`src/rtl/muldiv_ctrl_pkg.sv`:
```
// muldiv_ctrl_pkg: shared HI/LO op, unit op and FSM encodings plus the watchdog limit
package muldiv_ctrl_pkg;
  localparam logic [3:0] OP_NONE  = 4'd0;
  localparam logic [3:0] OP_MULTU = 4'd1;
  localparam logic [3:0] OP_MULT  = 4'd2;
  localparam logic [3:0] OP_DIVU  = 4'd3;
  localparam logic [3:0] OP_DIV   = 4'd4;
  localparam logic [3:0] OP_MFHI  = 4'd5;
  localparam logic [3:0] OP_MFLO  = 4'd6;
  localparam logic [3:0] OP_MTHI  = 4'd7;
  localparam logic [3:0] OP_MTLO  = 4'd8;
  localparam logic [1:0] MD_MULTU = 2'd0;
  localparam logic [1:0] MD_MULT  = 2'd1;
  localparam logic [1:0] MD_DIVU  = 2'd2;
  localparam logic [1:0] MD_DIV   = 2'd3;
  localparam logic [4:0] WD_LIMIT = 5'd20;
  typedef enum logic [1:0] {ST_IDLE = 2'd0, ST_LAUNCH = 2'd1, ST_WAIT = 2'd2} state_t;
endpackage

```
`src/rtl/muldiv_ctrl.sv`:
```
// muldiv_ctrl: EX-stage issue/stall control for the HI/LO multiply-divide unit with watchdog.
// Define MULDIV_STALL_CNT_EN to add a saturating stall-cycle counter on stall_cnt.
module muldiv_ctrl
  import muldiv_ctrl_pkg::*;
(
  input  logic        clk,
  input  logic        reset,
  input  logic        ex_valid,
  input  logic [3:0]  ex_op,
  input  logic [31:0] ex_rs,
  input  logic [31:0] ex_rt,
  input  logic        flush,
  output logic        md_start,
  output logic [1:0]  md_op,
  output logic [31:0] md_srcA,
  output logic [31:0] md_srcB,
  output logic        md_wr,
  output logic        md_wr_hi,
  input  logic        md_busy,
  input  logic [31:0] md_hi,
  input  logic [31:0] md_lo,
  output logic        stall,
  output logic [31:0] rd_data,
  output logic        rd_valid,
  output logic        md_err,
  output logic [31:0] stall_cnt
);
  state_t state;
  logic [4:0] wd;
  logic go, idle, is_md, is_mf, is_mt;
  assign go    = ~reset & ex_valid & ~flush;
  assign idle  = state == ST_IDLE;
  assign is_md = ex_op inside {OP_MULTU, OP_MULT, OP_DIVU, OP_DIV};
  assign is_mf = ex_op inside {OP_MFHI, OP_MFLO};
  assign is_mt = ex_op inside {OP_MTHI, OP_MTLO};
  always_comb begin
    stall    = go & (is_md | is_mf | is_mt) & ~idle;
    md_start = go & is_md & idle;
    md_wr    = go & is_mt & idle;
    rd_valid = go & is_mf & idle;
    md_op    = md_start ? 2'(ex_op - OP_MULTU) : MD_MULTU;
    md_srcA  = (md_start | md_wr) ? ex_rs : '0;
    md_srcB  = md_start ? ex_rt : '0;
    md_wr_hi = md_wr & (ex_op == OP_MTHI);
    rd_data  = !rd_valid ? '0 : ex_op == OP_MFHI ? md_hi : md_lo;
  end
  // flush never aborts an in-flight op: the FSM follows md_busy regardless
  always_ff @(posedge clk) begin
    if (reset) begin
      state  <= ST_IDLE;
      wd     <= '0;
      md_err <= 1'b0;
    end else begin
      case (state)
        ST_IDLE: if (md_start) state <= ST_LAUNCH;
        ST_LAUNCH: begin
          state <= md_busy ? ST_WAIT : ST_IDLE;
          wd    <= '0;
        end
        ST_WAIT: begin
          if (!md_busy) state <= ST_IDLE;
          else if (wd == 5'(WD_LIMIT - 5'd1)) begin
            md_err <= 1'b1;
            state  <= ST_IDLE;
          end else wd <= wd + 5'd1;
        end
        default: state <= ST_IDLE;
      endcase
    end
  end
`ifdef MULDIV_STALL_CNT_EN
  always_ff @(posedge clk) begin
    if (reset) stall_cnt <= '0;
    else if (stall && stall_cnt != '1) stall_cnt <= stall_cnt + 32'd1;
  end
`else
  assign stall_cnt = '0;
`endif
endmodule

```
`config.mk`:
```
export PLATFORM = asap7
export DESIGN_NAME = muldiv_ctrl
export DESIGN_NICKNAME = d
export VERILOG_FILES = /design/src/rtl/muldiv_ctrl_pkg.sv /design/src/rtl/muldiv_ctrl.sv
export SDC_FILE = /design/constraint.sdc
export NUM_CORES = 1
export LEC_CHECK = 0
export ABC_AREA = 1
export BUFFER_PORTS_ARGS = -buffer_cell BUFx2_ASAP7_75t_R
export CAP_MARGIN = 40
export CORE_MARGIN = 1.2
export CORE_UTILIZATION = 37
export CORNER = BC
export DETAILED_ROUTE_END_ITERATION = 6
export PLACE_DENSITY = 0.81
export SLEW_MARGIN = 30
export SYNTH_ARGS = -nofsm -noshare
export SYNTH_HDL_FRONTEND = slang
export SYNTH_SLANG_ARGS = --single-unit
```
`constraint.sdc`:
```
# times in ps, capacitances in fF
create_clock -name clk -period 185 [get_ports clk]
set_input_delay 18.5 -clock clk [delete_from_list [all_inputs] [get_ports clk]]
set_output_delay 18.5 -clock clk [all_outputs]
set_load 1 [all_outputs]
```
==> results.ini, run 1 <==
[floorplan]
die_y_um = 11.8
die_w_um = 11.8
num_io_pins = 273
fp.dieArea_um2 = 140
core-area_um2 = 86.3
rows = 34
initial_core_util = 0.383

[final_layout]
final_common_cell = BUFx2
area_growth_pct = 63.9
nNetsFinal = 734
mostFrequentLayoutCells = 183 x BUFx2, 76 x BUFx3, 71 x AOI21x1
num_antenna_cells = 0
drive_above_1_share = 0.501
fin_util = 0.627

[route]
wl_um = 1240
drtPass1Iterations = 3
routedWlPerCell_um = 1.88
avgViaCountPerCell = 5.90
drcViolationCount = 0
vias = 3915
ant_nets = 0
drt_iter0_drc = 69

[worst_setup_path]
cp.arrival_ps = 173
path_class = flip-flop to output pin
crit_required_ps = 167
crit_slowest_cell = DFFHQNx1
max_stage_delay_ps = 40
path_buf_inv = 3
crit_path_end_kind = output pin
worst-path-max-fanout = 16
critPathTopFamily = buffers and inverters
critPathLaunchType = flip-flop
critical_path.cell_chain = INVx2, NOR3x2, NAND2x2, BUFx12f, AOI21x1, BUFx3

[clock_tree]
numCtsBuffers = 3
cts_tree = done
cts-root-buf = BUFx2
clk_latency_ps = 28
ctsHtreeMaxLevel = 1
clk_pin_slew_ps = 12
clk_path_buf_depth = 2
clock-sinks = 8

[sta]
finalHoldViolations = 0
max_freq_mhz = 5210
post-route-period-util = 1.04
period_minus_slack_ps = 192
tns_ps = -207
fin_ws_ps = -6.78
skew_ps = 1.23
tightest_slew_ps = 50.3
finalMaxSlewViolations = 0
relSlewSlack = 0.843
rsz0062_at_grt = yes
setup_viol = 85

[pwr]
ir_drop_mv = 1.60
power.leakage_nw = 37.2
powerDensity_nw_per_um2 = 5490

[synth]
ys_ff_latch = 8
ys_types = 25
netlist_instances = 347
yosys_warnings = 1
yosysSeqAreaShare = 0.0707
syn_avg_cell_area_um2 = 0.0951
syn_area_um2 = 33.0

[placed_design]
gp_congestion = 0.558
io_buffers = 240
dp.final_hpwl_um = 1060

[grt]
grt_pass1_vias = 3871
grt_pass1_wl_um = 1830
gr-total-overflow = 0
grt_max_degree = 34
grt_usage = 0.0983

[flow_run]
maxCapViolations = 0

[run_status]
status = complete, but fails checks
violations = setup timing

[worst_hold_path]
hold_path_class = primary input to flip-flop

-- flip-flops by register name (all words and copies together) (netlist names) --
| register | cells |
|---|---|
| state | 2 |
| md_err | 1 |
| wd | 5 |
-- cell type report --
class,instances,area (um2)
flip-flops and latches,8,2.33
well taps,68,1.98
clock buffers,3,0.219
repair buffers,274,22.5
fillers,447,32.2
inverters,54,2.43
multi-input cells,224,23.3
tie cells,32,1.40
-- layer usage --
layer / up-vias / global-route usage / wire, um
M7: - / 0 / 0
M4: 163 / 0.0553 / 201
M1: 1549 / - / -
M6: 0 / 0 / 0
M5: 0 / 0.0625 / 174
M2: 1846 / 0.180 / 338
M3: 357 / 0.188 / 529
-- stage by stage --
stage               cells  setup WS [ps]  hold WS (ps)  instance area [um2]  power, mW
floorplan             378           9.31          19.1                 34.4      0.176
global placement      649           10.9          35.7                 51.2      0.244
detailed placement    649           10.4          35.5                 51.2      0.245
CTS                   658          -4.66          4.93                 53.1      0.293
global route          663          -12.3          4.60                 54.1      0.308
finish                663          -6.78          5.21                 54.1      0.297
-- cells by family after synthesis --
kind of cell           synth area share
XOR/XNOR                        0.00972
flip-flops                       0.0707
AO/OA/AOI/OAI                     0.282
buffers and inverters             0.234
AND/OR/NAND/NOR                   0.402
other                           0.00133
-- final timing paths --
kind	from	to	slack [ps]	cells after the start
setup / recovery	state[1]	md_srcA[28]	-7	6
hold / removal	md_busy	state[1]	5	2
setup reg to reg	state[1]	wd[0]	8	9
hold reg to reg	md_err	md_err	46	2
-- power by group --
| part | internal [mW] | switching, mW |
|---|---|---|
| clock | 0.0218 | 0.0232 |
| combinational | 0.0934 | 0.0925 |
| sequential | 0.0657 | 0.000191 |
| total | 0.181 | 0.116 |
-- repair_timing --
action                                  4_1_cts  5_1_grt
hold endpoints to repair                      0        0
hold buffers                                  0        0
setup buffers                                 2        2
cloned                                        4        3
endpoints found under the setup margin       99      102
pin swaps                                    14        2
resized for setup                            65       23
-- cells in the mapped netlist (all sizes together) --
| master | count | area share |
|---|---|---|
| XOR2 | 1 | 0.0049 |
| NAND3 | 6 | 0.029 |
| OA21 | 1 | 0.0031 |
| OR3 | 1 | 0.0031 |
| OAI21 | 5 | 0.018 |
| AOI21 | 71 | 0.25 |
| OR4 | 2 | 0.0062 |
| AO21 | 4 | 0.011 |
| AND2 | 2 | 0.0053 |
| TIELO | 1 | 0.0013 |
| NAND2 | 14 | 0.041 |
| DFFHQN | 8 | 0.071 |
| INV | 54 | 0.073 |
| NOR2 | 48 | 0.13 |
| NOR3 | 2 | 0.014 |
| BUF | 60 | 0.16 |
| XNOR2 | 1 | 0.0049 |
| AND3 | 66 | 0.17 |
(Power assumes the default switching activity.)
==> inputs of run 2 (changes only) <==
ABC_AREA = not set   (was 1)
CORE_UTILIZATION = 35   (was 37)
PLACE_DENSITY = 0.83   (was 0.81)
REMOVE_ABC_BUFFERS = 1   (was not set)
clock period = 200 ps   (was 185 ps; I/O delays follow)
==> run 2 against run 1 <==
Compared with the run above:
- the flow still finishes with violations (setup timing)
- register-to-register slack improved by 35 ps
- routed wire length shrank 5.1%
- critical endpoint is now rd_data[18]
- critical path type unchanged
- flip-flop and latch count did not move
- area after synthesis fell by 17%
- non-clock buffer count shrank 15
- largest power group unchanged
- clock-buffer cell count is the same
- clock power shrank 6.2%
- die area decreased by 9.7%
- power fell by 17%
- final area decreased by 11%
- utilization up 0.57 points
- worst hold slack gained 2.0 ps
==> results.ini, run 2 <==
[floorplan]
num_io_pins = 273
initial_core_util = 0.361
fp.dieArea_um2 = 127
rows = 32
core-area_um2 = 76.0
die_y_um = 11.3
die_w_um = 11.3

[grt]
gr-total-overflow = 0
grt_max_degree = 33
grt_usage = 0.106
grt_pass1_vias = 3470
grt_pass1_wl_um = 1720

[final_layout]
nNetsFinal = 673
mostFrequentLayoutCells = 208 x BUFx2, 126 x AND2x2, 41 x BUFx3
final_cells = 598
final_common_cell = BUFx2
fin_area_um2 = 48.1
fill_cells = 388
seqCellArea_um2 = 2.33
multiInputGateArea_um2 = 21.1
num_antenna_cells = 0
top_regs = wd: 5 flops, state: 2 flops, md_err: 1 flops
area_growth_pct = 75.4
largest_reg_flops = 5
largest-register = wd
drive_above_1_share = 0.841

[pwr]
cell_internal_pwr_mw = 0.173
ir_drop_mv = 1.18
swShare = 0.303
pwr-share-seq = 0.246
pwr-share-clk = 0.170
powerDensity_nw_per_um2 = 5150
netSwitchingPower_mw = 0.0750
power.leakage_nw = 39.0
combinationalPowerShare = 0.583

[worst_setup_path]
r2r_end = wd[2]
critPathTopFamily = simple AND/OR/NAND/NOR gates
crit_start = state[1]
crit_required_ps = 180
max_stage_delay_ps = 40
r2r_slack_ps = 44
crit_path_end_kind = output pin
crit_slowest_cell = DFFHQNx1
rr_worst_depth = 6
cp.arrival_ps = 186
critPathLaunchType = flip-flop
path_class = flip-flop to output pin
r2r-start = state[1]
critical_path.cell_chain = AND4x2, AND4x2, BUFx12f, OA21x2, BUFx3
path_buf_inv = 2
crit_top_cell = AND4x2
worst-path-max-fanout = 14

[sta]
whs_ps = 7.19
period_minus_slack_ps = 206
relSlewSlack = 0.874
max_freq_mhz = 4850
finalHoldViolations = 0
tns_ps = -303
skew_ps = 1.63
setup_viol = 66
fin_ws_ps = -6.35
finalMaxSlewViolations = 0
post-route-period-util = 1.03
tightest_slew_ps = 40.4
rsz0062_at_grt = yes

[worst_hold_path]
hold_depth = 2
min_to = state[1]
hold_path.startpoint = md_busy
hold_path_class = primary input to flip-flop

[placed_design]
dp_slack_ps = 6.70
gp_congestion = 0.600
dp.cells = 585
postPlaceCellArea_um2 = 45.4
dp.final_hpwl_um = 996
io_buffers = 240

[synth]
yosys_warnings = 1
syn_area_um2 = 27.4
ys_ff_latch = 8
synth_commonest_cells = 132 x AND2x2, 38 x BUFx2, 37 x OA21x2
synth_top_cells_by_area = AND2x2 42%, OA21x2 14%, BUFx2 10%
yosysTopAreaCellShare = 0.421
synth.most_common_cell = AND2x2
synth_flop_cell = DFFHQNx1
syn_avg_cell_area_um2 = 0.0952
synth.largest_area_cell = AND2x2
ys_async_sr_fraction = 0
yosysSeqAreaShare = 0.0851
ys_types = 30
netlist_instances = 288

[route]
wl_m4_um = 251
drcViolationCount = 0
avgViaCountPerCell = 5.81
wl_m2_um = 335
routedWlPerCell_um = 1.97
ant_nets = 0
wl_um = 1180
drtPass1Iterations = 4
vias = 3474
drt_iter0_drc = 17
wl_m3_um = 461

[run_status]
status = complete, but fails checks
violations = setup timing

[clock_tree]
numCtsBuffers = 3
clk_pin_slew_ps = 12
ctsHtreeMaxLevel = 1
clk_latency_ps = 28
clock-sinks = 8
clk_path_buf_depth = 2
cts_tree = done
cts-root-buf = BUFx2

[flow_run]
maxCapViolations = 0

run 2: kinds of logic after synthesis:
| group | share of synthesized area |
|---|---|
| other | 0.00159 |
| AOI/OAI and AO/OA | 0.178 |
| and+or+nand+nor | 0.547 |
| buffers and inverters | 0.171 |
| DFF | 0.0851 |
| xor gates and xnor gates | 0.0175 |
run 2: timing repair:
item | in CTS | in global routing
cloned | 5 | 1
pin swaps | 5 | 10
endpoints found under the setup margin | 94 | 98
endpoints found under the hold margin | 1 | 0
setup buffers | 3 | 0
hold buffers | 1 | 0
gates resized for setup | 39 | 19
run 2: power by group through the flow:
stage / combinational, mW / sequential (mW) / clock, mW
2_1_floorplan: 0.0557 / 0.0631 / 0
3_3_place_gp: 0.135 / 0.0629 / 0
3_5_place_dp: 0.136 / 0.0629 / 0
4_1_cts: 0.141 / 0.0610 / 0.0420
5_1_grt: 0.151 / 0.0609 / 0.0447
6_report: 0.144 / 0.0610 / 0.0422
run 2: worst max-delay path by stage:
stage                        to  slack, ps  depth (start not counted)
global route        rd_data[18]        -12                          5
finish              rd_data[18]         -6                          5
CTS                 rd_data[18]         -5                          5
detailed placement  md_srcA[24]          7                          6
global placement    md_srcA[10]          9                          6
floorplan            rd_data[0]          6                          3
run 2: area by class of cell:
cell class,instances,share of cell area
flip-flops and latches,8,0.0485
multi-input cells,218,0.439
well taps,64,0.0388
clock buffers,3,0.00455
repair buffers,259,0.427
tie cells,32,0.0291
inverters,14,0.0127
run 2: layer usage:
layer	vias up	global-route usage	part of all wire
M1	1368	-	-
M2	1578	0.177	0.28
M3	381	0.180	0.39
M4	147	0.105	0.21
M5	0	0.0679	0.11
M6	0	0	0
M7	-	0	0
run 2: worst register-to-register path, delay by kind of cell, from the launching register on:
kind / cells / stage delay (ps)
buf+inv: 3 / 44
compound gates: 1 / 15
flops: 1 / 38
simple gates: 2 / 51
run 2: per-stage QoR:
step                      total power, mW  utilization
final                               0.248        0.633
after global routing                0.257        0.633
after CTS                           0.244        0.621
after detailed placement            0.199        0.597
after global placement              0.198        0.597
after floorplan                     0.119            -
==> inputs of run 3 (changes only) <==
==> constraint.sdc (replaced) <==
# times in ps, capacitances in fF
create_clock -name clk -period 200 [get_ports clk]
set_input_delay 40 -clock clk [delete_from_list [all_inputs] [get_ports clk]]
set_output_delay 40 -clock clk [all_outputs]
set_load 1 [all_outputs]
==> run 3 against run 2 <==
Compared with the run above:
- the run still ends with setup timing unresolved
- combinational power up 3%
- first-iteration DRC count rose to 3.6 times the previous value
- setup slack worse by 18 ps
- die area unchanged
- final area up 1.5%
- critical path type unchanged
- power up 0.98%
- worst hold slack better by 21 ps
- via count down 3.7%
==> results.ini, run 3 (synthesized netlist as in run 2, its figures left out) <==
[route]
drtPass1Iterations = 3
ant_nets = 0
routedWlPerCell_um = 1.83
avgViaCountPerCell = 5.56
drcViolationCount = 0
wl_um = 1100
vias = 3344
drt_iter0_drc = 61

[worst_hold_path]
min_to = state[1]
hold_path_class = primary input to flip-flop
hold_depth = 2
hold_path.startpoint = md_busy

[final_layout]
largest_reg_flops = 5
final_cells = 601
area_growth_pct = 78.1
largest-register = wd
nNetsFinal = 676
fin_util = 0.642
fin_area_um2 = 48.8
final_common_cell = BUFx2
num_antenna_cells = 0
drive_above_1_share = 0.842
mostFrequentLayoutCells = 214 x BUFx2, 122 x AND2x2, 37 x OA21x2
top_regs = wd: 5 flops, state: 2 flops, md_err: 1 flops

[placed_design]
dp_slack_ps = -21.2
io_buffers = 240
dp.final_hpwl_um = 983
postPlaceCellArea_um2 = 46.3
dp.cells = 594
gp_congestion = 0.584

[pwr]
netSwitchingPower_mw = 0.0732
swShare = 0.293
ir_drop_mv = 2.00
pwr-share-clk = 0.163
power.leakage_nw = 40.1
pwr-share-seq = 0.244
cell_internal_pwr_mw = 0.177
powerDensity_nw_per_um2 = 5120
p_total_mw = 0.250
combinationalPowerShare = 0.593

[worst_setup_path]
rr_worst_depth = 6
critPathLaunchType = flip-flop
crit_required_ps = 160
r2r-start = state[0]
r2r_end = wd[0]
crit_path_end_kind = output pin
path_class = flip-flop to output pin
worst-path-max-fanout = 17
cp.arrival_ps = 184
r2r_slack_ps = 39

[clock_tree]
cts-root-buf = BUFx2
clock-sinks = 8
ctsHtreeMaxLevel = 1
clk_latency_ps = 28
cts-hold-fix-buffers = 0
clk_path_buf_depth = 2
cts_tree = done
numCtsBuffers = 3
clk_pin_slew_ps = 12

[run_status]
violations = setup timing
status = complete, but fails checks

[grt]
grt_usage = 0.0992
grt_max_degree = 33
grt_pass1_wl_um = 1620
grt_pass1_vias = 3322
gr-total-overflow = 0

[sta]
period_minus_slack_ps = 224
max_freq_mhz = 4460
setup_viol = 100
rsz0062_at_grt = yes
tightest_slew_ps = 44.8
relSlewSlack = 0.860
post-route-period-util = 1.12
whs_ps = 28.1
skew_ps = 1.55
tns_ps = -2178
fin_ws_ps = -24.2
finalHoldViolations = 0
finalMaxSlewViolations = 0

[flow_run]
maxCapViolations = 0

[floorplan]
die_w_um = 11.3
core-area_um2 = 76.0
rows = 32
initial_core_util = 0.361
die_y_um = 11.3
fp.dieArea_um2 = 127
num_io_pins = 273

-- run 3: changes by cell type in the layout (fill, tap and decap cells not counted), sizes merged --
cell | previous run | this run
BUF | 262 | 268
AO22 | 5 | 2
-- run 3: worst max path at each step --
stage                     startpoint           to
after floorplan             state[1]   rd_data[0]
after global placement         reset  rd_data[18]
after detailed placement    ex_op[0]  md_srcA[23]
after CTS                   state[1]  rd_data[18]
after global routing        state[1]   md_srcB[3]
final                       state[1]  rd_data[14]
-- run 3: critical path: stages, from the launching register on --
cell      delay (ps)
DFFHQNx1          40
AND4x2            31
AND4x2            33
BUFx6f            19
OA21x2            18
BUFx3             12
-- run 3: metal layers --
layer	track usage	vias to the layer above	wire (um)
M3	0.170	350	427
M4	0.102	142	236
M6	0	0	0
M7	0	-	0
M2	0.162	1487	321
M5	0.0629	0	116
M1	-	1365	-
-- run 3: layout make-up --
cell class	count	area (um2)
Fill cell	392	27.2
Inverter	14	0.612
Multi-Input combinational cell	215	20.9
Timing Repair Buffer	265	21.5
Tie cell	32	1.40
Clock buffer	3	0.219
Tap cell	64	1.87
Sequential cell	8	2.33
-- run 3: power groups by stage --
stage	Combinational [mW]	Clock, mW	Sequential [mW]
after floorplan	0.0557	0	0.0631
after global placement	0.138	0	0.0628
after detailed placement	0.140	0	0.0629
after CTS	0.146	0.0415	0.0610
after global routing	0.155	0.0434	0.0610
final	0.148	0.0407	0.0610
-- run 3: what timing repair did --
item,CTS,global route
gates resized for setup,49,10
cloned,1,1
endpoints found under the setup margin,100,101
pin swaps,9,3
setup buffers,2,0
